The PDK used here is ASAP7 with modified .lib files: the timing, capacitance and power values were changed, while the .lef, .gds and wire RC files are unchanged. All results below are for the modified .lib, and differ from what the original PDK gives.

## src/rtl/riscv_pkg.sv

```systemverilog
`default_nettype none
// ---------------------------------------------------------------------------
// riscv_pkg : shared widths, reset PC and fetch-entry record for the front end
// Rev 1.0
// ---------------------------------------------------------------------------
package riscv_pkg;

  localparam int XLEN    = 32;
  localparam int ILEN    = 32;
  localparam int IMEM_AW = 10;
  localparam int unsigned RESET_PC = 0;
  localparam int PC_STEP = 4;

  typedef struct packed {
    logic [IMEM_AW-1:0] pc;
    logic [ILEN-1:0]    instr;
  } fetch_entry_t;

endpackage
`default_nettype wire

```

## src/rtl/fetch_fifo.sv

```systemverilog
`default_nettype none
// ---------------------------------------------------------------------------
// fetch_fifo : DEPTH-entry synchronous FIFO of fetch entries with flush
// Rev 1.0
// ---------------------------------------------------------------------------
module fetch_fifo
  import riscv_pkg::*;
#(
  parameter type T     = fetch_entry_t,
  parameter int  DEPTH = 2,
  localparam int CW    = $clog2(DEPTH + 1),
  localparam int PW    = $clog2(DEPTH)
) (
  input  logic          clk,
  input  logic          rst_n,
  input  logic          push_i,
  input  logic          pop_i,
  input  logic          flush_i,
  input  T              wdata_i,
  output T              rdata_o,
  output logic          full_o,
  output logic          empty_o,
  output logic [CW-1:0] count_o
);

  T              mem_q [DEPTH];
  logic [PW-1:0] wr_q, rd_q;
  logic [CW-1:0] count_q;

  assign rdata_o = mem_q[rd_q];
  assign full_o  = (count_q == CW'(DEPTH));
  assign empty_o = (count_q == '0);
  assign count_o = count_q;

  // Power-of-two depth lets the pointers wrap by natural overflow.
  always_ff @(posedge clk or negedge rst_n) begin
    if (!rst_n) begin
      wr_q    <= '0;
      rd_q    <= '0;
      count_q <= '0;
      for (int i = 0; i < DEPTH; i++) mem_q[i] <= '0;
    end else if (flush_i) begin
      wr_q    <= '0;
      rd_q    <= '0;
      count_q <= '0;
    end else begin
      if (push_i) begin
        mem_q[wr_q] <= wdata_i;
        wr_q        <= wr_q + 1'b1;
      end
      if (pop_i) rd_q <= rd_q + 1'b1;
      count_q <= count_q + CW'(push_i) - CW'(pop_i);
    end
  end

  a_no_underflow: assert property (@(posedge clk) disable iff (!rst_n)
    !(pop_i && !flush_i && empty_o));

endmodule
`default_nettype wire

```

## src/rtl/instruction_fetch.sv

```systemverilog
`default_nettype none
// ---------------------------------------------------------------------------
// instruction_fetch : PC, imem request, fetch FIFO and redirect flush
// Rev 1.0
// ---------------------------------------------------------------------------
module instruction_fetch #(
  parameter int          N        = riscv_pkg::ILEN,
  parameter int          A        = riscv_pkg::IMEM_AW,
  parameter int          DEPTH    = 2,
  parameter int unsigned RESET_PC = riscv_pkg::RESET_PC
) (
  input  logic         clk,
  input  logic         rst_n,
  input  logic         fetch_en,
  output logic [A-1:0] imem_addr,
  input  logic [N-1:0] imem_data,
  input  logic         redirect_valid,
  input  logic [A-1:0] redirect_pc,
  output logic         out_valid,
  input  logic         out_ready,
  output logic [N-1:0] out_instr,
  output logic [A-1:0] out_pc
);

  localparam int CW = $clog2(DEPTH + 1);

  typedef struct packed {
    logic [A-1:0] pc;
    logic [N-1:0] instr;
  } entry_t;

  logic [A-1:0]  pc_q, pc_d;
  entry_t        wr_entry, head;
  logic          full, empty, deq, enq, space;
  logic [CW-1:0] count;

  assign imem_addr = pc_q;
  assign out_valid = ~empty & ~redirect_valid;
  assign deq       = out_valid & out_ready;
  assign space     = ~full | deq;
  assign enq       = fetch_en & space & ~redirect_valid;
  assign wr_entry  = '{pc: pc_q, instr: imem_data};
  assign out_instr = head.instr;
  assign out_pc    = head.pc;

  // Redirect wins over sequential fetch; targets are forced word aligned.
  always_comb begin
    pc_d = pc_q;
    if (redirect_valid) pc_d = redirect_pc & ~A'(3);
    else if (enq)       pc_d = pc_q + A'(riscv_pkg::PC_STEP);
  end

  always_ff @(posedge clk or negedge rst_n) begin
    if (!rst_n) pc_q <= A'(RESET_PC);
    else        pc_q <= pc_d;
  end

  fetch_fifo #(
    .T     (entry_t),
    .DEPTH (DEPTH)
  ) u_fifo (
    .clk     (clk),
    .rst_n   (rst_n),
    .push_i  (enq),
    .pop_i   (deq),
    .flush_i (redirect_valid),
    .wdata_i (wr_entry),
    .rdata_o (head),
    .full_o  (full),
    .empty_o (empty),
    .count_o (count)
  );

  a_count_bound: assert property (@(posedge clk) disable iff (!rst_n)
    count <= CW'(DEPTH));

endmodule
`default_nettype wire

```

## config.mk

```make
export PLATFORM = asap7
export DESIGN_NAME = instruction_fetch
export DESIGN_NICKNAME = d
export VERILOG_FILES = /design/src/rtl/riscv_pkg.sv /design/src/rtl/fetch_fifo.sv /design/src/rtl/instruction_fetch.sv
export SDC_FILE = /design/constraint.sdc
export NUM_CORES = 1
export LEC_CHECK = 0
export BC_NLDM_LIB_FILES = /design/modified/asap7sc7p5t_AO_RVT_FF_nldm_211120.lib /design/modified/asap7sc7p5t_INVBUF_RVT_FF_nldm_220122.lib /design/modified/asap7sc7p5t_OA_RVT_FF_nldm_211120.lib /design/modified/asap7sc7p5t_SIMPLE_RVT_FF_nldm_211120.lib /design/modified/asap7sc7p5t_SEQ_RVT_FF_nldm_220123.lib
export BUFFER_PORTS_ARGS = -buffer_cell BUFx2_ASAP7_75t_R
export CORE_MARGIN = 1.5
export CORE_UTILIZATION = 43
export CORNER = BC
export CTS_CLUSTER_SIZE = 16
export DETAILED_ROUTE_END_ITERATION = 6
export GPL_TIMING_DRIVEN = 0
export PLACE_DENSITY = 0.7
export SKIP_LAST_GASP = 1
export SYNTH_ARGS = -nofsm -noshare
export SYNTH_HDL_FRONTEND = slang
export SYNTH_HIERARCHICAL = 1
export SYNTH_MINIMUM_KEEP_SIZE = 0
export SYNTH_SLANG_ARGS = --single-unit
```

## constraint.sdc

```tcl
# times in ps, capacitances in fF
create_clock -name clk -period 170 [get_ports clk]
set_input_delay 25.5 -clock clk [delete_from_list [all_inputs] [get_ports clk]]
set_output_delay 25.5 -clock clk [all_outputs]
set_load 1 [all_outputs]
```

## asap7_excerpts/config.mk

```make
# Excerpt of asap7/config.mk
# A value set with ?= is a default, which the design's own settings replace.
export DONT_USE_CELLS          = *x1p*_ASAP7* *xp*_ASAP7*
export DONT_USE_CELLS          += SDF* ICG*
export IO_PLACER_H             ?= M4
export IO_PLACER_V             ?= M5
export PLACE_DENSITY ?= 0.60
export MIN_ROUTING_LAYER       ?= M2
export MIN_CLK_ROUTING_LAYER   ?= M4
export MAX_ROUTING_LAYER       ?= M7
```

## asap7_excerpts/tech.lef

```lef
# Excerpt of asap7/lef/asap7_tech_1x_201209.lef
LAYER M2
  TYPE ROUTING ;
  DIRECTION HORIZONTAL ;
  WIDTH 0.018 ;
  PITCH 0.045 0.036 ;
END M2
LAYER M3
  TYPE ROUTING ;
  DIRECTION VERTICAL ;
  PITCH 0.036 ;
  WIDTH 0.018 ;
END M3
LAYER M4
  TYPE ROUTING ;
  DIRECTION HORIZONTAL ;
  PITCH 0.048 ;
  WIDTH 0.024 ;
END M4
LAYER M5
  TYPE ROUTING ;
  DIRECTION VERTICAL ;
  PITCH 0.048 ;
  WIDTH 0.024 ;
END M5
LAYER M6
  TYPE ROUTING ;
  DIRECTION HORIZONTAL ;
  PITCH 0.064 ;
  WIDTH 0.032 ;
END M6
LAYER M7
  TYPE ROUTING ;
  DIRECTION VERTICAL ;
  PITCH 0.064 ;
  WIDTH 0.032 ;
  TYPE ROUTING ;
  DIRECTION VERTICAL ;
END M7
# Excerpt of asap7/lef/asap7sc7p5t_28_R_1x_220121a.lef
SITE asap7sc7p5t
  CLASS CORE ;
  SIZE 0.054 BY 0.270 ;
END asap7sc7p5t
```

## asap7_excerpts/setRC.tcl

```tcl
# Excerpt of asap7/setRC.tcl
# kohm/um and fF/um, for estimates until the routed wires are extracted.
set_layer_rc -layer M2 -resistance 4.62311E-02 -capacitance 1.84542E-01
set_layer_rc -layer M3 -resistance 3.63251E-02 -capacitance 1.53955E-01
set_layer_rc -layer M4 -resistance 2.03083E-02 -capacitance 1.89434E-01
set_layer_rc -layer M5 -resistance 1.93005E-02 -capacitance 1.71593E-01
set_layer_rc -layer M6 -resistance 1.18619E-02 -capacitance 1.76146E-01
set_layer_rc -layer M7 -resistance 1.25311E-02 -capacitance 1.47030E-01
set_wire_rc -signal -resistance 3.23151E-02 -capacitance 1.73323E-01
set_wire_rc -clock -resistance 5.13971E-02 -capacitance 1.44549E-01
```

## asap7_excerpts/modified/cells.lib

```liberty
/* modified .lib (not the original values) */
/* An excerpt, not the whole library; the values are the modified ones that the flow read. It holds,
   for a selection of cell families, the type with the most total area after synthesis (run 1). It
   also covers part of the worst setup path after synthesis (run 1). Delay tables are given for some
   arcs of that path, cut to the rows and columns near its slews and loads. Where several tables fit
   an arc's edges, the slowest sets its delay; tables that set no delay on this path are left out.
   Further tables are examples, with their first few index points only. Units and nominal
   conditions, the same in each file, are given once. Other cells, attributes and tables are
   omitted. */
/* /design/modified/asap7sc7p5t_AO_RVT_FF_nldm_211120.lib (modified) */
library (asap7sc7p5t_AO_RVT_FF_nldm_211120) {
  delay_model : table_lookup;
  capacitive_load_unit (1,ff);
  leakage_power_unit : "1pW";
  time_unit : "1ps";
  voltage_unit : "1V";
  nom_voltage : 0.77;
  lu_table_template (delay_template_7x7_x1) {
    variable_1 : input_net_transition;
    variable_2 : total_output_net_capacitance;
  }
  power_lut_template (power_template_7x7_x1) {
    variable_1 : input_transition_time;
    variable_2 : total_output_net_capacitance;
  }
  cell (AO21x1_ASAP7_75t_R) {
    area : 0.08748;
    leakage_power () {
      value : 154.188;
    }
    pin (Y) {
      direction : output;
      function : "(A1 * A2) + (B)";
      internal_power () {
        related_pin : "B";
        when : "(!A1 * !A2)";
        rise_power (power_template_7x7_x1) {
          index_1 ("5, 10");
          index_2 ("0.72, 1.44, 2.88");
          values ( \
            "0.114598, 0.119989, 0.124665", \
            "0.109095, 0.113532, 0.118371" \
          );
        }
      }
    }
    pin (A1) {
      direction : input;
      capacitance : 0.595208;
      rise_capacitance : 0.595208;
      fall_capacitance : 0.587133;
    }
    pin (A2) {
      direction : input;
      capacitance : 0.608806;
      rise_capacitance : 0.608806;
      fall_capacitance : 0.608641;
    }
    pin (B) {
      direction : input;
      capacitance : 0.609084;
      rise_capacitance : 0.601745;
      fall_capacitance : 0.609084;
    }
  }
  cell (AO21x2_ASAP7_75t_R) {
    area : 0.10206;
    pin (Y) {
      direction : output;
      function : "(A1 * A2) + (B)";
      timing () {
        related_pin : "B";
        timing_sense : positive_unate;
        timing_type : combinational;
        when : "(!A1 * A2)";
        cell_rise (delay_template_7x7_x1) {
          index_1 ("5, 10, 20");
          index_2 ("1.44, 2.88, 5.76");
          values ( \
            "8.27575, 9.85992, 12.6995", \
            "9.37727, 10.9602, 13.8016", \
            "11.1835, 12.7857, 15.6362" \
          );
        }
      }
    }
    pin (A1) {
      direction : input;
      capacitance : 0.59485;
      rise_capacitance : 0.59485;
      fall_capacitance : 0.588391;
    }
    pin (A2) {
      direction : input;
      capacitance : 0.610136;
      rise_capacitance : 0.610063;
      fall_capacitance : 0.610136;
    }
    pin (B) {
      direction : input;
      capacitance : 0.610379;
      rise_capacitance : 0.603471;
      fall_capacitance : 0.610379;
    }
  }
}
/* /design/modified/asap7sc7p5t_INVBUF_RVT_FF_nldm_220122.lib (modified) */
library (asap7sc7p5t_INVBUF_RVT_FF_nldm_211120) {
  lu_table_template (delay_template_7x7_x1) {
    variable_1 : input_net_transition;
    variable_2 : total_output_net_capacitance;
  }
  cell (BUFx2_ASAP7_75t_R) {
    area : 0.0729;
    leakage_power () {
      value : 117.421;
    }
    pin (Y) {
      direction : output;
      function : "A";
    }
    pin (A) {
      direction : input;
      capacitance : 0.519338;
      rise_capacitance : 0.519338;
      fall_capacitance : 0.519035;
    }
  }
  cell (BUFx3_ASAP7_75t_R) {
    area : 0.08748;
    pin (Y) {
      direction : output;
      function : "A";
      timing () {
        related_pin : "A";
        timing_sense : positive_unate;
        timing_type : combinational;
        cell_fall (delay_template_7x7_x1) {
          index_1 ("5, 10");
          index_2 ("1.44, 2.88, 5.76");
          values ( \
            "11.81, 13.3721, 16.007", \
            "13.3755, 14.9388, 17.5671" \
          );
        }
      }
    }
    pin (A) {
      direction : input;
      capacitance : 0.624162;
      rise_capacitance : 0.624029;
      fall_capacitance : 0.624162;
    }
  }
  cell (INVx1_ASAP7_75t_R) {
    area : 0.04374;
    leakage_power () {
      value : 73.7126;
    }
    pin (Y) {
      direction : output;
      function : "!A";
      timing () {
        related_pin : "A";
        timing_sense : negative_unate;
        timing_type : combinational;
        cell_rise (delay_template_7x7_x1) {
          index_1 ("10, 20, 40");
          index_2 ("0.72, 1.44");
          values ( \
            "7.73729, 10.2637", \
            "10.163, 13.5189", \
            "13.5516, 18.0019" \
          );
        }
      }
    }
    pin (A) {
      direction : input;
      capacitance : 0.60167;
      rise_capacitance : 0.601637;
      fall_capacitance : 0.60167;
    }
  }
}
/* /design/modified/asap7sc7p5t_OA_RVT_FF_nldm_211120.lib (modified) */
library (asap7sc7p5t_OA_RVT_FF_nldm_211120) {
  lu_table_template (delay_template_7x7_x1) {
    variable_1 : input_net_transition;
    variable_2 : total_output_net_capacitance;
  }
  cell (OA21x2_ASAP7_75t_R) {
    area : 0.10206;
    leakage_power () {
      value : 305.454;
    }
    pin (Y) {
      direction : output;
      function : "(A1 * B) + (A2 * B)";
    }
    pin (A1) {
      direction : input;
      capacitance : 0.507053;
      rise_capacitance : 0.500298;
      fall_capacitance : 0.507053;
    }
    pin (A2) {
      direction : input;
      capacitance : 0.531762;
      rise_capacitance : 0.531762;
      fall_capacitance : 0.531705;
    }
    pin (B) {
      direction : input;
      capacitance : 0.521783;
      rise_capacitance : 0.521783;
      fall_capacitance : 0.515987;
    }
  }
  cell (OAI21x1_ASAP7_75t_R) {
    area : 0.11664;
    pin (Y) {
      direction : output;
      function : "(!A1 * !A2) + (!B)";
      timing () {
        related_pin : "B";
        timing_sense : negative_unate;
        timing_type : combinational;
        when : "(!A1 * A2)";
        cell_fall (delay_template_7x7_x1) {
          index_1 ("5, 10, 20");
          index_2 ("1.44, 2.88, 5.76");
          values ( \
            "4.84824, 6.64363, 10.1978", \
            "5.71402, 7.5016, 11.08", \
            "7.16073, 9.29237, 12.9242" \
          );
        }
      }
    }
    pin (A1) {
      direction : input;
      capacitance : 1.01615;
      rise_capacitance : 1.01615;
      fall_capacitance : 1.00443;
    }
    pin (A2) {
      direction : input;
      capacitance : 0.884714;
      rise_capacitance : 0.88364;
      fall_capacitance : 0.884714;
    }
    pin (B) {
      direction : input;
      capacitance : 1.13069;
      rise_capacitance : 1.13018;
      fall_capacitance : 1.13069;
    }
  }
}
/* /design/modified/asap7sc7p5t_SIMPLE_RVT_FF_nldm_211120.lib (modified) */
library (asap7sc7p5t_SIMPLE_RVT_FF_nldm_250407) {
  lu_table_template (delay_template_7x7) {
    variable_1 : input_net_transition;
    variable_2 : total_output_net_capacitance;
  }
  power_lut_template (power_template_7x7) {
    variable_1 : input_transition_time;
    variable_2 : total_output_net_capacitance;
  }
  cell (AND2x2_ASAP7_75t_R) {
    area : 0.08748;
    cell_leakage_power : 230.302;
    leakage_power () {
      value : 230.302;
    }
    pin (Y) {
      direction : output;
      function : "(A * B)";
      timing () {
        related_pin : "A";
        timing_sense : positive_unate;
        timing_type : combinational;
        cell_fall (delay_template_7x7) {
          index_1 ("5, 10, 20");
          index_2 ("2.88, 5.76, 11.52");
          values ( \
            "12.9543, 15.869, 21.1736", \
            "14.247, 17.1653, 22.4759", \
            "16.7756, 19.6969, 25.018" \
          );
        }
      }
    }
    pin (A) {
      direction : input;
      capacitance : 0.531595;
      rise_capacitance : 0.531595;
      fall_capacitance : 0.520982;
    }
    pin (B) {
      direction : input;
      capacitance : 0.54239;
      rise_capacitance : 0.541571;
      fall_capacitance : 0.54239;
    }
  }
  cell (NAND2x1_ASAP7_75t_R) {
    area : 0.08748;
    cell_leakage_power : 100.771;
    leakage_power () {
      value : 100.771;
    }
    pin (Y) {
      direction : output;
      function : "(!A) + (!B)";
      timing () {
        related_pin : "A";
        timing_sense : negative_unate;
        timing_type : combinational;
        cell_rise (delay_template_7x7) {
          index_1 ("5, 10, 20");
          index_2 ("0.72, 1.44, 2.88");
          values ( \
            "5.89375, 7.41547, 10.3735", \
            "7.13942, 8.67023, 11.6484", \
            "9.34367, 11.1651, 14.2606" \
          );
        }
      }
    }
    pin (A) {
      direction : input;
      capacitance : 1.20846;
      rise_capacitance : 1.20846;
      fall_capacitance : 1.17075;
    }
    pin (B) {
      direction : input;
      capacitance : 1.21022;
      rise_capacitance : 1.20841;
      fall_capacitance : 1.21022;
    }
  }
  cell (NOR2x1_ASAP7_75t_R) {
    area : 0.08748;
    cell_leakage_power : 80.7363;
    leakage_power () {
      value : 80.7363;
    }
    pin (Y) {
      direction : output;
      function : "(!A * !B)";
      timing () {
        related_pin : "B";
        timing_sense : negative_unate;
        timing_type : combinational;
        cell_rise (delay_template_7x7) {
          index_1 ("5, 10");
          index_2 ("0.72, 1.44");
          values ( \
            "6.74954, 8.96698", \
            "8.30635, 10.656" \
          );
        }
      }
      internal_power () {
        related_pin : "B";
        rise_power (power_template_7x7) {
          index_1 ("5, 10");
          index_2 ("0.72, 1.44");
          values ( \
            "0.378805, 0.387559", \
            "0.369072, 0.376332" \
          );
        }
      }
    }
    pin (A) {
      direction : input;
      capacitance : 1.10033;
      rise_capacitance : 1.06328;
      fall_capacitance : 1.10033;
    }
    pin (B) {
      direction : input;
      capacitance : 1.11523;
      rise_capacitance : 1.11523;
      fall_capacitance : 1.11325;
    }
  }
  cell (OR3x1_ASAP7_75t_R) {
    area : 0.08748;
    cell_leakage_power : 101.201;
    leakage_power () {
      value : 101.201;
    }
    pin (Y) {
      direction : output;
      function : "(A) + (B) + (C)";
      timing () {
        related_pin : "A";
        timing_sense : positive_unate;
        timing_type : combinational;
        cell_rise (delay_template_7x7) {
          index_1 ("5, 10, 20");
          index_2 ("0.72, 1.44, 2.88");
          values ( \
            "6.49059, 7.84297, 10.3778", \
            "7.40493, 8.75901, 11.2987", \
            "8.65384, 10.0274, 12.6019" \
          );
        }
      }
    }
    pin (A) {
      direction : input;
      capacitance : 0.575252;
      rise_capacitance : 0.575252;
      fall_capacitance : 0.574171;
    }
    pin (B) {
      direction : input;
      capacitance : 0.539605;
      rise_capacitance : 0.529285;
      fall_capacitance : 0.539605;
    }
    pin (C) {
      direction : input;
      capacitance : 0.568716;
      rise_capacitance : 0.557183;
      fall_capacitance : 0.568716;
    }
  }
  cell (TIEHIx1_ASAP7_75t_R) {
    area : 0.04374;
    cell_leakage_power : 1.55672;
    leakage_power () {
      value : 1.55672;
    }
    pin (H) {
      direction : output;
      function : "1";
    }
  }
  cell (XNOR2x2_ASAP7_75t_R) {
    area : 0.16038;
    cell_leakage_power : 405.98;
    leakage_power () {
      value : 405.98;
    }
    pin (Y) {
      direction : output;
      function : "(A * B) + (!A * !B)";
      timing () {
        related_pin : "A";
        timing_sense : non_unate;
        timing_type : combinational;
        cell_rise (delay_template_7x7) {
          index_1 ("5, 10");
          index_2 ("1.44, 2.88, 5.76");
          values ( \
            "18.4544, 20.4724, 24.0954", \
            "19.4827, 21.5055, 25.1249" \
          );
        }
      }
    }
    pin (A) {
      direction : input;
      capacitance : 1.158;
      rise_capacitance : 1.15114;
      fall_capacitance : 1.158;
    }
    pin (B) {
      direction : input;
      capacitance : 1.08534;
      rise_capacitance : 1.08534;
      fall_capacitance : 0.982492;
    }
  }
}
/* /design/modified/asap7sc7p5t_SEQ_RVT_FF_nldm_220123.lib (modified) */
library (asap7sc7p5t_SEQ_RVT_FF_nldm_220123) {
  lu_table_template (delay_template_7x7) {
    variable_1 : input_net_transition;
    variable_2 : total_output_net_capacitance;
  }
  power_lut_template (passive_power_template_7x1) {
    variable_1 : input_transition_time;
  }
  cell (DFFASRHQNx1_ASAP7_75t_R) {
    area : 0.37908;
    leakage_power () {
      value : 278.38;
    }
    pin (QN) {
      direction : output;
      function : "IQN";
      timing () {
        related_pin : "CLK";
        timing_sense : non_unate;
        timing_type : rising_edge;
        cell_fall (delay_template_7x7) {
          index_1 ("5, 10, 20");
          index_2 ("0.72, 1.44, 2.88");
          values ( \
            "32.5049, 35.9922, 41.6134", \
            "33.8686, 37.3603, 42.9821", \
            "36.3626, 39.8488, 45.4782" \
          );
        }
      }
    }
    pin (CLK) {
      direction : input;
      capacitance : 0.523278;
      rise_capacitance : 0.523278;
      fall_capacitance : 0.523076;
      internal_power () {
        when : "(!D * !RESETN * !SETN * !QN)";
        rise_power (passive_power_template_7x1) {
          index_1 ("5, 10, 20");
          values ( \
            "0.183975, 0.181313, 0.178735" \
          );
        }
      }
    }
    pin (D) {
      direction : input;
      capacitance : 0.648366;
      rise_capacitance : 0.648366;
      fall_capacitance : 0.645331;
    }
    pin (RESETN) {
      direction : input;
      capacitance : 0.835025;
      rise_capacitance : 0.835025;
      fall_capacitance : 0.832315;
    }
    pin (SETN) {
      direction : input;
      capacitance : 1.21104;
      rise_capacitance : 1.20859;
      fall_capacitance : 1.21104;
    }
    ff (IQN,IQNN) {
      clear : "!SETN";
      clocked_on : "CLK";
      next_state : "!D";
      preset : "!RESETN";
    }
  }
}
```

# results with the modified .lib
== After elaboration in Yosys (flattened, before gate mapping) ==
Index checks and enable logic that the tools add are counted.

* Add/subtract/negate cells: 5
* $mul: 0
* Div/mod/pow operators: 0
* $lt $le $gt $ge: 3
* Equality and inequality tests: 1
* Shift operators: 0
* Multiplexer cells: 13
* Bitwise operators: 10
* Reduce and logical (&&, ||, !) cells: 5

{| class="wikitable"
|+ Operator list
! operator !! count
|-
| 2-to-1 mux 42 bit || 4
|-
| bitwise mux 84 bit || 1
|-
| demux 42 bit (select 1 bit) || 1
|-
| 2-to-1 mux 10 bit || 2
|-
| adder 10 x 3 -> 10 bit (second input constant) || 1
|-
| bitwise AND 1 bit || 4
|-
| >= comparator 2 bit (second input constant) || 2
|-
| 2-to-1 mux 1 bit || 4
|-
| NOT 1 -> 2 bit || 2
|-
| nonzero test 2 bit || 2
|-
| NOT 1 bit || 3
|-
| adder 1 bit (second input constant) || 2
|-
| adder 2 x 1 -> 2 bit || 1
|-
| == test 2 bit (second input constant) || 1
|-
| zero test 2 bit || 1
|-
| less-than comparator 2 x 1 -> 1 bit (second input constant) || 1
|-
| 2-to-1 mux 2 bit || 1
|-
| AND reduction 2 bit || 1
|-
| subtractor 2 x 1 -> 2 bit || 1
|-
| logical AND 1 bit || 1
|-
| bitwise OR 1 bit || 1
|}

* Register bits after elaboration: 98
* Latch bits: 0
* Bits in writable memories: 0
* Bits in read-only memories: 0
* Input port bits: 47
* Output and inout bits: 53
* Logic and storage cells: 45
* Memories: 0

== Depth between registers and ports, before layout ==
Gate-level depths: netlist (run 1).

* Depth after elaboration: 10
* Depth in mapped cells: 10
* Gate-level depth less buffers: 8

== Hierarchy ==
The synthesis (run 1) kept the hierarchy.

{| class="wikitable"
|+ By module, submodules not included
! module !! times used !! cells each !! area an instance (um^2) !! seq. area each (um^2)
|-
| fetch_fifo || 1 || 436 || 63.204 || 33.359
|-
| instruction_fetch || 1 || 68 || 9.215 || 3.033
|}

== Worst setup path after synthesis (run 1) ==
OpenSTA, ideal clock, no wires.

* Kind: register -> register
* Start: register u_fifo.count_q[1] (netlist: u_fifo/count_o[1])
* End: register u_fifo/mem_q[30] in the netlist's numbering
* Library setup time: 12.9 ps
* Arrival: 153.4 ps
* Data required time: 157.1 ps
* Path slack: 3.7 ps
* Stages on the path, launching flop included: 11
* Path buffers: 3
* Clock period less this slack: 166.3 ps
* Cells stage by stage: DFFASRHQNx1 > INVx1 > AND2x2 > OAI21x1 > AND2x2 > AND3x1 > BUFx3 > BUFx12f > BUFx12f > NOR2x1 > AO21x2

* Elaborated cells on any way between the ends: 10
* Those cells by class: 1 x eq/ne; 7 x bitwise; 2 x reduce/logical

{| class="wikitable"
|+ RTL lines
! item !! RTL line !! source
|-
| start, declared || fetch_fifo.sv:28 || <nowiki>logic [CW-1:0] count_q;</nowiki>
|-
| start signal, assigned || fetch_fifo.sv:52 || <nowiki>count_q <= count_q + CW'(push_i) - CW'(pop_i);</nowiki>
|-
| == test 2 bit || fetch_fifo.sv:31 || <nowiki>assign full_o = (count_q == CW'(DEPTH));</nowiki>
|-
| net full || instruction_fetch.sv:34 || <nowiki>logic full, empty, deq, enq, space;</nowiki>
|-
| NOT 1 bit || instruction_fetch.sv:40 || <nowiki>assign space = ~full | deq;</nowiki>
|-
| bitwise OR 1 bit || instruction_fetch.sv:40 ||
|-
| bitwise AND 1 bit (2 in series) || instruction_fetch.sv:41 || <nowiki>assign enq = fetch_en & space & ~redirect_valid;</nowiki>
|-
| net enq || instruction_fetch.sv:34 ||
|-
| AND reduction 2 bit (no source line) || - ||
|-
| end signal, assigned by index || fetch_fifo.sv:48 || <nowiki>mem_q[wr_q] <= wdata_i;</nowiki>
|-
| end, declared || fetch_fifo.sv:26 || <nowiki>T mem_q [DEPTH];</nowiki>
|}

The timed path passes the listed nets, and every way through them passes these cells.
A chain may end at the register's enable or synchronous reset.

== Worst setup path after layout (run 1) ==
* Start: register u_fifo.rd_q
* End: output port out_instr[15]

* Word-level cells in the longest chain between the ends: 4

{| class="wikitable"
|+ RTL lines
! item !! RTL line !! source
|-
| start, declared || fetch_fifo.sv:27 || <nowiki>logic [PW-1:0] wr_q, rd_q;</nowiki>
|-
| start signal, assigned || fetch_fifo.sv:51 || <nowiki>if (pop_i) rd_q <= rd_q + 1'b1;</nowiki>
|-
| NOT 1 -> 2 bit (not written as such) || fetch_fifo.sv:30 || <nowiki>assign rdata_o = mem_q[rd_q];</nowiki>
|-
| 2-to-1 mux 42 bit (not written as such) (3 in series) || fetch_fifo.sv:30 ||
|-
| end, declared || instruction_fetch.sv:21 || <nowiki>output logic [N-1:0] out_instr,</nowiki>
|}

Every way passes these cells. The select of a mux whose other input is x is not followed.

== The excerpt's cells in the synthesized netlist (run 1) ==
{| class="wikitable"
|+ Cells by type
! cell type !! count !! total area (um^2)
|-
| DFFASRHQNx1 || 96 || 36.392
|-
| NOR2x1 || 87 || 7.611
|-
| AO21x1 || 65 || 5.686
|-
| OA21x2 || 46 || 4.695
|-
| NAND2x1 || 46 || 4.024
|-
| INVx1 || 58 || 2.537
|-
| AO21x2 || 18 || 1.837
|-
| BUFx2 || 18 || 1.312
|-
| AND2x2 || 12 || 1.050
|-
| BUFx3 || 12 || 1.050
|-
| XNOR2x2 || 5 || 0.802
|-
| OR3x1 || 5 || 0.437
|-
| OAI21x1 || 1 || 0.117
|-
| TIEHIx1 || 2 || 0.087
|-
| types not in the excerpt (14) || 33 || 4.782
|-
| total || 504 || 72.419
|}

== Cell delays on the worst setup path before layout (run 1) ==
OpenSTA, ideal clock, no wires.

* Kind: register -> register
* Launch clock arrival: 0.0 ps

{| class="wikitable"
|+ Arcs
! cell type !! pins !! edges !! slew at the input (ps) !! load capacitance (fF) !! arc delay (ps) !! arrival at the output (ps)
|-
| DFFASRHQNx1 || CLK -> QN || rise -> fall || 0.0 || 1.64 || 35.4 || 35.4
|-
| INVx1 || A -> Y || fall -> rise || 17.9 || 1.15 || 11.6 || 47.0
|-
| AND2x2 || A -> Y || rise -> rise || 13.9 || 1.65 || 12.7 || 59.7
|-
| OAI21x1 || B -> Y || rise -> fall || 7.1 || 2.57 || 6.6 || 66.3
|-
| AND2x2 || A -> Y || fall -> fall || 9.9 || 6.09 || 17.4 || 83.7
|-
| AND3x1 || B -> Y || fall -> fall || 13.9 || 0.62 || 10.1 || 93.8
|-
| BUFx3 || A -> Y || fall -> fall || 4.4 || 3.59 || 13.8 || 107.6
|-
| BUFx12f || A -> Y || fall -> fall || 9.0 || 11.62 || 14.9 || 122.5
|-
| BUFx12f || A -> Y || fall -> fall || 9.1 || 11.13 || 14.8 || 137.2
|-
| NOR2x1 || B -> Y || fall -> rise || 8.9 || 0.60 || 7.6 || 144.8
|-
| AO21x2 || B -> Y || rise -> rise || 10.2 || 0.65 || 8.5 || 153.4
|}

* Arrival: 153.4 ps
* Data required time: 157.1 ps
* Path slack: 3.7 ps

# results with the modified .lib
==> results.json, run 1 <==
{
  "coreArea_um2": 164,
  "cts_sinks": 96,
  "wl_mm": 1.74,
  "crit_top_cell": "BUFx12f",
  "setup_tns_ps": -616,
  "rows": 47,
  "yosys_most_used_dff": "DFFASRHQNx1",
  "start_util": 0.440,
  "post-place-ws_ps": -22.9,
  "yosysMostFrequentCell": "DFFASRHQNx1",
  "share_clk_of_total_power": 0.164,
  "p_total_mw": 2.34,
  "syn2layout_area_growth_pct": 38.8,
  "cp_cell_sequence": "BUFx6f -> BUFx12f -> BUFx12f -> NAND2x1 -> OA21x2 -> BUFx2",
  "worst_slack_ps": -17.3,
  "ys_types": 28,
  "viasPerCell": 6.27,
  "status": "complete, but fails checks",
  "fillers": 798,
  "antenna_cells": 0,
  "regArea_um2": 36.4,
  "vias": 5733,
  "wl_m2_um": 647,
  "critical_path_class": "flop to primary output",
  "synthTopCellsByArea": "DFFASRHQNx1, NOR2x1, AO21x1",
  "synth_top_cell_by_area": "DFFASRHQNx1",
  "multiInputGateArea_um2": 30.2,
  "place_congestion": 0.557,
  "power_leakage_nw": 87.3,
  "clkTransAtPathRegs_ps": 20,
  "tightest_slew_ps": 53.9,
  "antenna_left": 0,
  "cp_top_family": "buffers and inverters",
  "nNetsFinal": 863,
  "track_usage": 0.0804,
  "die_area_um2": 255,
  "timing.fmax_ghz": 5.34,
  "crit_required_ps": 145,
  "switching_share": 0.437,
  "arrival_ps": 162,
  "seqPwrFrac": 0.375,
  "maxCapViolCount": 0,
  "maxSlewViolCount": 0,
  "cts_made_buffers": 9,
  "crit_path_end_kind": "primary output",
  "grt_max_degree": 44,
  "clock_skew_ps": 2.79,
  "die_h_um": 16.0,
  "wl_m4_um": 152,
  "drive_gt1_frac": 0.426,
  "syn_inst": 504,
  "netlist_area_um2": 72.4,
  "yosys_warnings": 33,
  "power_frac_comb": 0.461,
  "slew_headroom": 0.831,
  "cpPeakStageDelay_ps": 39,
  "clock-root-buffer": "BUFx4",
  "power.net_switching_mw": 1.02,
  "ys_top_cells_by_count": "DFFASRHQNx1, NOR2x1, AO21x1",
  "avgRoutedWirePerCell_um": 1.90,
  "finalHoldViolations": 0,
  "drt_iter0_markers": 87,
  "first_pass_iters": 4,
  "yosysSeqAreaShare": 0.503,
  "postPlaceCellArea_um2": 87.1,
  "layout_min_cycle_time_ps": 187,
  "cts_tree": "built",
  "wl_m3_um": 870,
  "fin_crit_sh": 1.10,
  "startpoint_type": "flop",
  "setup_viol": 42,
  "dpl.hpwl_mm": 1.18,
  "powerDensity_nw_per_um2": 23300,
  "synthArstFlopShare": 1.00,
  "violations": "negative setup slack",
  "ios": 100,
  "die_x_um": 16.0,
  "drc": 0,
  "clk_latency_ps": 47,
  "rsz0062_at_grt": "yes",
  "synth_seq_cells": 96,
  "io_buffers": 95,
  "crit_slowest_cell": "DFFASRHQNx1",
  "yosys.area.top_type_share": 0.503,
  "path_max_fanout": 6,
  "p_int_mw": 1.32,
  "htreeDepth": 3,
  "syn-mean-instance-area_um2": 0.144,
  "grt_pass1_wl_mm": 2.72,
  "overflow": 0,
  "grt_pass1_vias": 5483,
  "irDropWorstVdd_v": 0.00571,
  "clockBufferDepth": 2,
  "final_cell_area_um2": 101,
  "crit_buf_inv": 4,
  "hold_path.class": "input port to flop"
}
[power groups by stage]
stage               registers, mW  logic (mW)  clock network [mW]
CTS                         0.875        1.04               0.389
global placement            0.880       0.960                   0
floorplan                   0.862       0.758                   0
global route                0.892        1.14               0.408
detailed placement          0.885       0.978                   0
finish                      0.878        1.08               0.384
[final timing paths]
path	start	end	slack (ps)	depth (start not counted)
max reg2reg	u_fifo/count_o[1]	u_fifo/mem_q[56]	0.9	9
min in group asynchronous	rst_n	u_fifo/mem_q[44]	7	3
max	u_fifo/rd_q	out_instr[15]	-17	6
min reg2reg	u_fifo/mem_q[52]	u_fifo/mem_q[52]	40	2
min	redirect_pc[4]	imem_addr[4]	3	3
max in group asynchronous	rst_n	u_fifo/mem_q[18]	91	5
[layout make-up]
class,instances,share of cell area
Sequential cell,96,0.362
Multi-Input combinational cell,311,0.300
Timing Repair Buffer,204,0.171
Buffer,33,0.0548
Tie cell,102,0.0444
Tap cell,94,0.0273
Inverter,59,0.0264
Clock buffer,11,0.0112
Clock inverter,4,0.00319
[logic make-up (layout without fill, tap and decap cells)]
kind of cell              Yosys count  in the layout  share of synthesized area
AOI/OAI and AO/OA                 142            142                      0.199
xor gates and xnor gates            5              5                     0.0111
buffers and inverters              94            311                     0.0834
DFF                                96             96                      0.503
other                               3            102                    0.00181
and+or+nand+nor                   164            164                      0.202
[cells in the final DEF, fill, tap and decap left out, types with 3 or more instances in the layout]
cell type / n
INVx2: 5
OR4x1: 3
OA31x2: 3
INVx1: 54
NOR2x1: 86
BUFx2: 176
BUFx12f: 14
AND4x1: 3
NAND2x1: 45
OR3x1: 5
XNOR2x2: 5
AO21x2: 18
BUFx4: 11
AO221x1: 5
AO21x1: 65
TIELOx1: 6
BUFx6f: 23
AND2x2: 11
BUFx3: 14
DFFASRHQNx1: 96
TIEHIx1: 96
OA21x2: 46
BUFx4f: 8
[metrics by stage]
stage,utilization,hold WS (ps),std cells
after floorplan,-,10.5,603
after global placement,0.525,37.7,792
after detailed placement,0.529,37.8,794
after CTS,0.587,0.404,898
after global routing,0.611,0.415,914
final,0.611,2.87,914
[sequential cells by signal (all words and copies together) (netlist names)]
register,cells
u_fifo/mem_q,84
u_fifo/wr_q,1
u_fifo/rd_q,1
imem_addr,8
u_fifo/count_o,2
[worst register-to-register path, delay by kind of cell, from the launching register on]
kind | cells | stage delay, ps
simple gates | 4 | 52
buf+inv | 3 | 44
compound gates | 2 | 16
flops | 1 | 45
[what timing repair did]
action | 4_1_cts | 5_1_grt
pin swaps | 3 | 3
hold buffers | 82 | 2
gates cloned | 3 | 8
endpoints found under the setup margin | 124 | 128
setup buffers | 6 | 6
resized for setup | 52 | 55
hold endpoints to repair | 91 | 2
[layer usage]
metal  track usage  vias to the layer above  share of wire
M6               0                        0              0
M3           0.165                      399           0.50
M7               0                        -              0
M4          0.0205                       70          0.087
M1               -                     2131              -
M5          0.0296                        0          0.039
M2           0.176                     3133           0.37
Note: power is estimated with default switching activity, not from simulation.
==> run 2, diff against run 1 <==
--- a/config.mk
+++ b/config.mk
@@ -13,7 +13,7 @@
 export CTS_CLUSTER_SIZE = 16
 export DETAILED_ROUTE_END_ITERATION = 6
 export GPL_TIMING_DRIVEN = 0
-export PLACE_DENSITY = 0.7
+export PLACE_DENSITY = 0.67
 export SKIP_LAST_GASP = 1
 export SYNTH_ARGS = -nofsm -noshare
 export SYNTH_HDL_FRONTEND = slang
==> constraint.sdc (replaced) <==
# times in ps, capacitances in fF
create_clock -name clk -period 220 [get_ports clk]
set_input_delay 33 -clock clk [delete_from_list [all_inputs] [get_ports clk]]
set_output_delay 33 -clock clk [all_outputs]
set_load 1 [all_outputs]
# results with the modified .lib
==> run 2 against run 1 <==
Register-to-register slack improved by 31 ps. Utilization is 5.4 points lower. Die area is the same. The run now ends clean. Non-clock buffer count decreased by 65. Sequential share of layout area is 3.5 points higher. Combinational power shrank 29%. Critical path depth unchanged. Clock-buffer cell count up 2. Cell area shrank 8.8%. Highest routed layer unchanged.
==> results.json, run 2 (same netlist as run 1, synthesis figures left out) <==
{
  "status": "completed",
  "rows": 47,
  "avgRoutedWirePerCell_um": 1.90,
  "r2r_slack_ps": 32,
  "fillers": 913,
  "finalHoldViolations": 0,
  "power_leakage_nw": 72.1,
  "vias": 5335,
  "viasPerCell": 6.28,
  "dpl.hpwl_mm": 1.17,
  "nNetsFinal": 798,
  "start_util": 0.440,
  "cpPeakStageDelay_ps": 35,
  "die_x_um": 16.0,
  "crit_buf_inv": 4,
  "critical_path_class": "flop to primary output",
  "grt_max_degree": 42,
  "wl_mm": 1.62,
  "antenna_cells": 0,
  "layout_min_cycle_time_ps": 213,
  "setup_tns_ps": 0,
  "regArea_um2": 36.4,
  "clock_skew_ps": 2.45,
  "crit_required_ps": 187,
  "final_common_cell": "BUFx2",
  "io_buffers": 95,
  "hold-path-endpoint": "u_fifo/mem_q[56]",
  "clkTransAtPathRegs_ps": 20,
  "cts_sinks": 96,
  "syn2layout_area_growth_pct": 26.5,
  "drive_gt1_frac": 0.366,
  "cp_top_family": "buffers and inverters",
  "cp_cell_sequence": "BUFx2 -> BUFx3 -> BUFx4f -> NAND2x1 -> OA21x2 -> BUFx2",
  "startpoint_type": "flop",
  "worst-r2r-cell-count": 9,
  "postPlaceCellArea_um2": 87.1,
  "grt_pass1_wl_mm": 2.61,
  "top_register": "u_fifo/mem_q",
  "cts_made_buffers": 9,
  "track_usage": 0.0778,
  "powerDensity_nw_per_um2": 19100,
  "maxSlewViolCount": 0,
  "hold_path.class": "input port to flop",
  "fin_crit_sh": 0.967,
  "crit_slowest_cell": "DFFASRHQNx1",
  "cts_tree": "built",
  "irDropWorstVdd_v": 0.00441,
  "path_max_fanout": 10,
  "slew_headroom": 0.641,
  "final_cell_area_um2": 91.6,
  "multiInputGateArea_um2": 29.9,
  "wl_m2_um": 615,
  "largest_reg_flops": 84,
  "coreArea_um2": 164,
  "htreeDepth": 3,
  "arrival_ps": 180,
  "r2r_end": "u_fifo/mem_q[26]",
  "clockBufferDepth": 2,
  "die_area_um2": 255,
  "crit_path_end_kind": "primary output",
  "tightest_slew_ps": 115,
  "timing.fmax_ghz": 4.70,
  "wl_m4_um": 136,
  "first_pass_iters": 4,
  "hold-path-cell-count": 3,
  "drt_iter0_markers": 88,
  "wl_m3_um": 794,
  "clk_latency_ps": 46,
  "clock-root-buffer": "BUFx4",
  "overflow": 0,
  "reg2reg_from": "u_fifo/count_o[1]",
  "maxCapViolCount": 0,
  "place_congestion": 0.550,
  "antenna_left": 0,
  "drc": 0,
  "hold_start": "imem_data[14]",
  "ios": 100,
  "setup_viol": 0,
  "crit_top_cell": "BUFx2",
  "rsz0062_at_grt": "no",
  "grt_pass1_vias": 5218,
  "final_cell_mix": "BUFx2, DFFASRHQNx1, TIEHIx1",
  "die_h_um": 16.0
}
==> run 2: final cells by class <==
class,count,area share
inverters,59,0.0283
clock inverters,3,0.00271
tie cells,102,0.0487
flip-flops and latches,96,0.397
multi-input cells,311,0.326
well taps,94,0.0299
clock buffers,13,0.0146
repair buffers,137,0.114
plain buffers,35,0.0382
==> run 2: worst reg2reg max path, delay by kind of cell, from the launching register on <==
kind | cells | stage delay [ps]
buffers and inverters | 4 | 62
AND/OR/NAND/NOR | 3 | 52
AO/OA/AOI/OAI | 2 | 21
flip-flops | 1 | 42
==> run 2: worst max-delay path by stage <==
stage	cells past startpoint	end	start
after floorplan	10	u_fifo/mem_q[22]	u_fifo/count_o[1]
after global placement	9	u_fifo/mem_q[24]	redirect_valid
after detailed placement	9	u_fifo/mem_q[22]	redirect_valid
after CTS	6	out_instr[12]	u_fifo/rd_q
after global routing	6	out_instr[14]	u_fifo/rd_q
final	6	out_instr[16]	u_fifo/rd_q
==> run 2: report_power, final <==
group          leakage (nW)  total, mW  switching, mW  internal, mW
registers              16.4      0.676          0.180         0.497
logic                  54.0      0.766          0.366         0.399
clock network          1.76      0.307          0.219        0.0878
total                  72.1       1.75          0.766         0.984
==> run 2: what timing repair did <==
| item | in CTS | in global routing |
|---|---|---|
| setup buffers | 0 | 0 |
| hold endpoints to repair | 70 | 2 |
| resized for setup | 3 | 0 |
| hold buffers | 38 | 2 |
| endpoints found under the setup margin | 10 | 0 |
==> run 2: routing by layer <==
layer	vias up	share of wire	global-route usage
M7	-	0	0
M1	2002	-	-
M2	2954	0.38	0.172
M5	0	0.043	0.0296
M3	317	0.49	0.156
M4	62	0.084	0.0220
M6	0	0	0
==> run 2: stage by stage <==
| stage | util | power (mW) | std cells | setup WS [ps] | hold slack (ps) |
|---|---|---|---|---|---|
| 2_1_floorplan | - | 1.25 | 603 | 53.7 | 18.0 |
| 3_3_place_gp | 0.525 | 1.42 | 792 | 18.1 | 38.8 |
| 3_5_place_dp | 0.529 | 1.44 | 794 | 17.3 | 39.1 |
| 4_1_cts | 0.556 | 1.76 | 848 | 6.74 | 0.612 |
| 5_1_grt | 0.557 | 1.84 | 850 | 0.0688 | 1.83 |
| 6_report | 0.557 | 1.75 | 850 | 7.21 | 5.64 |
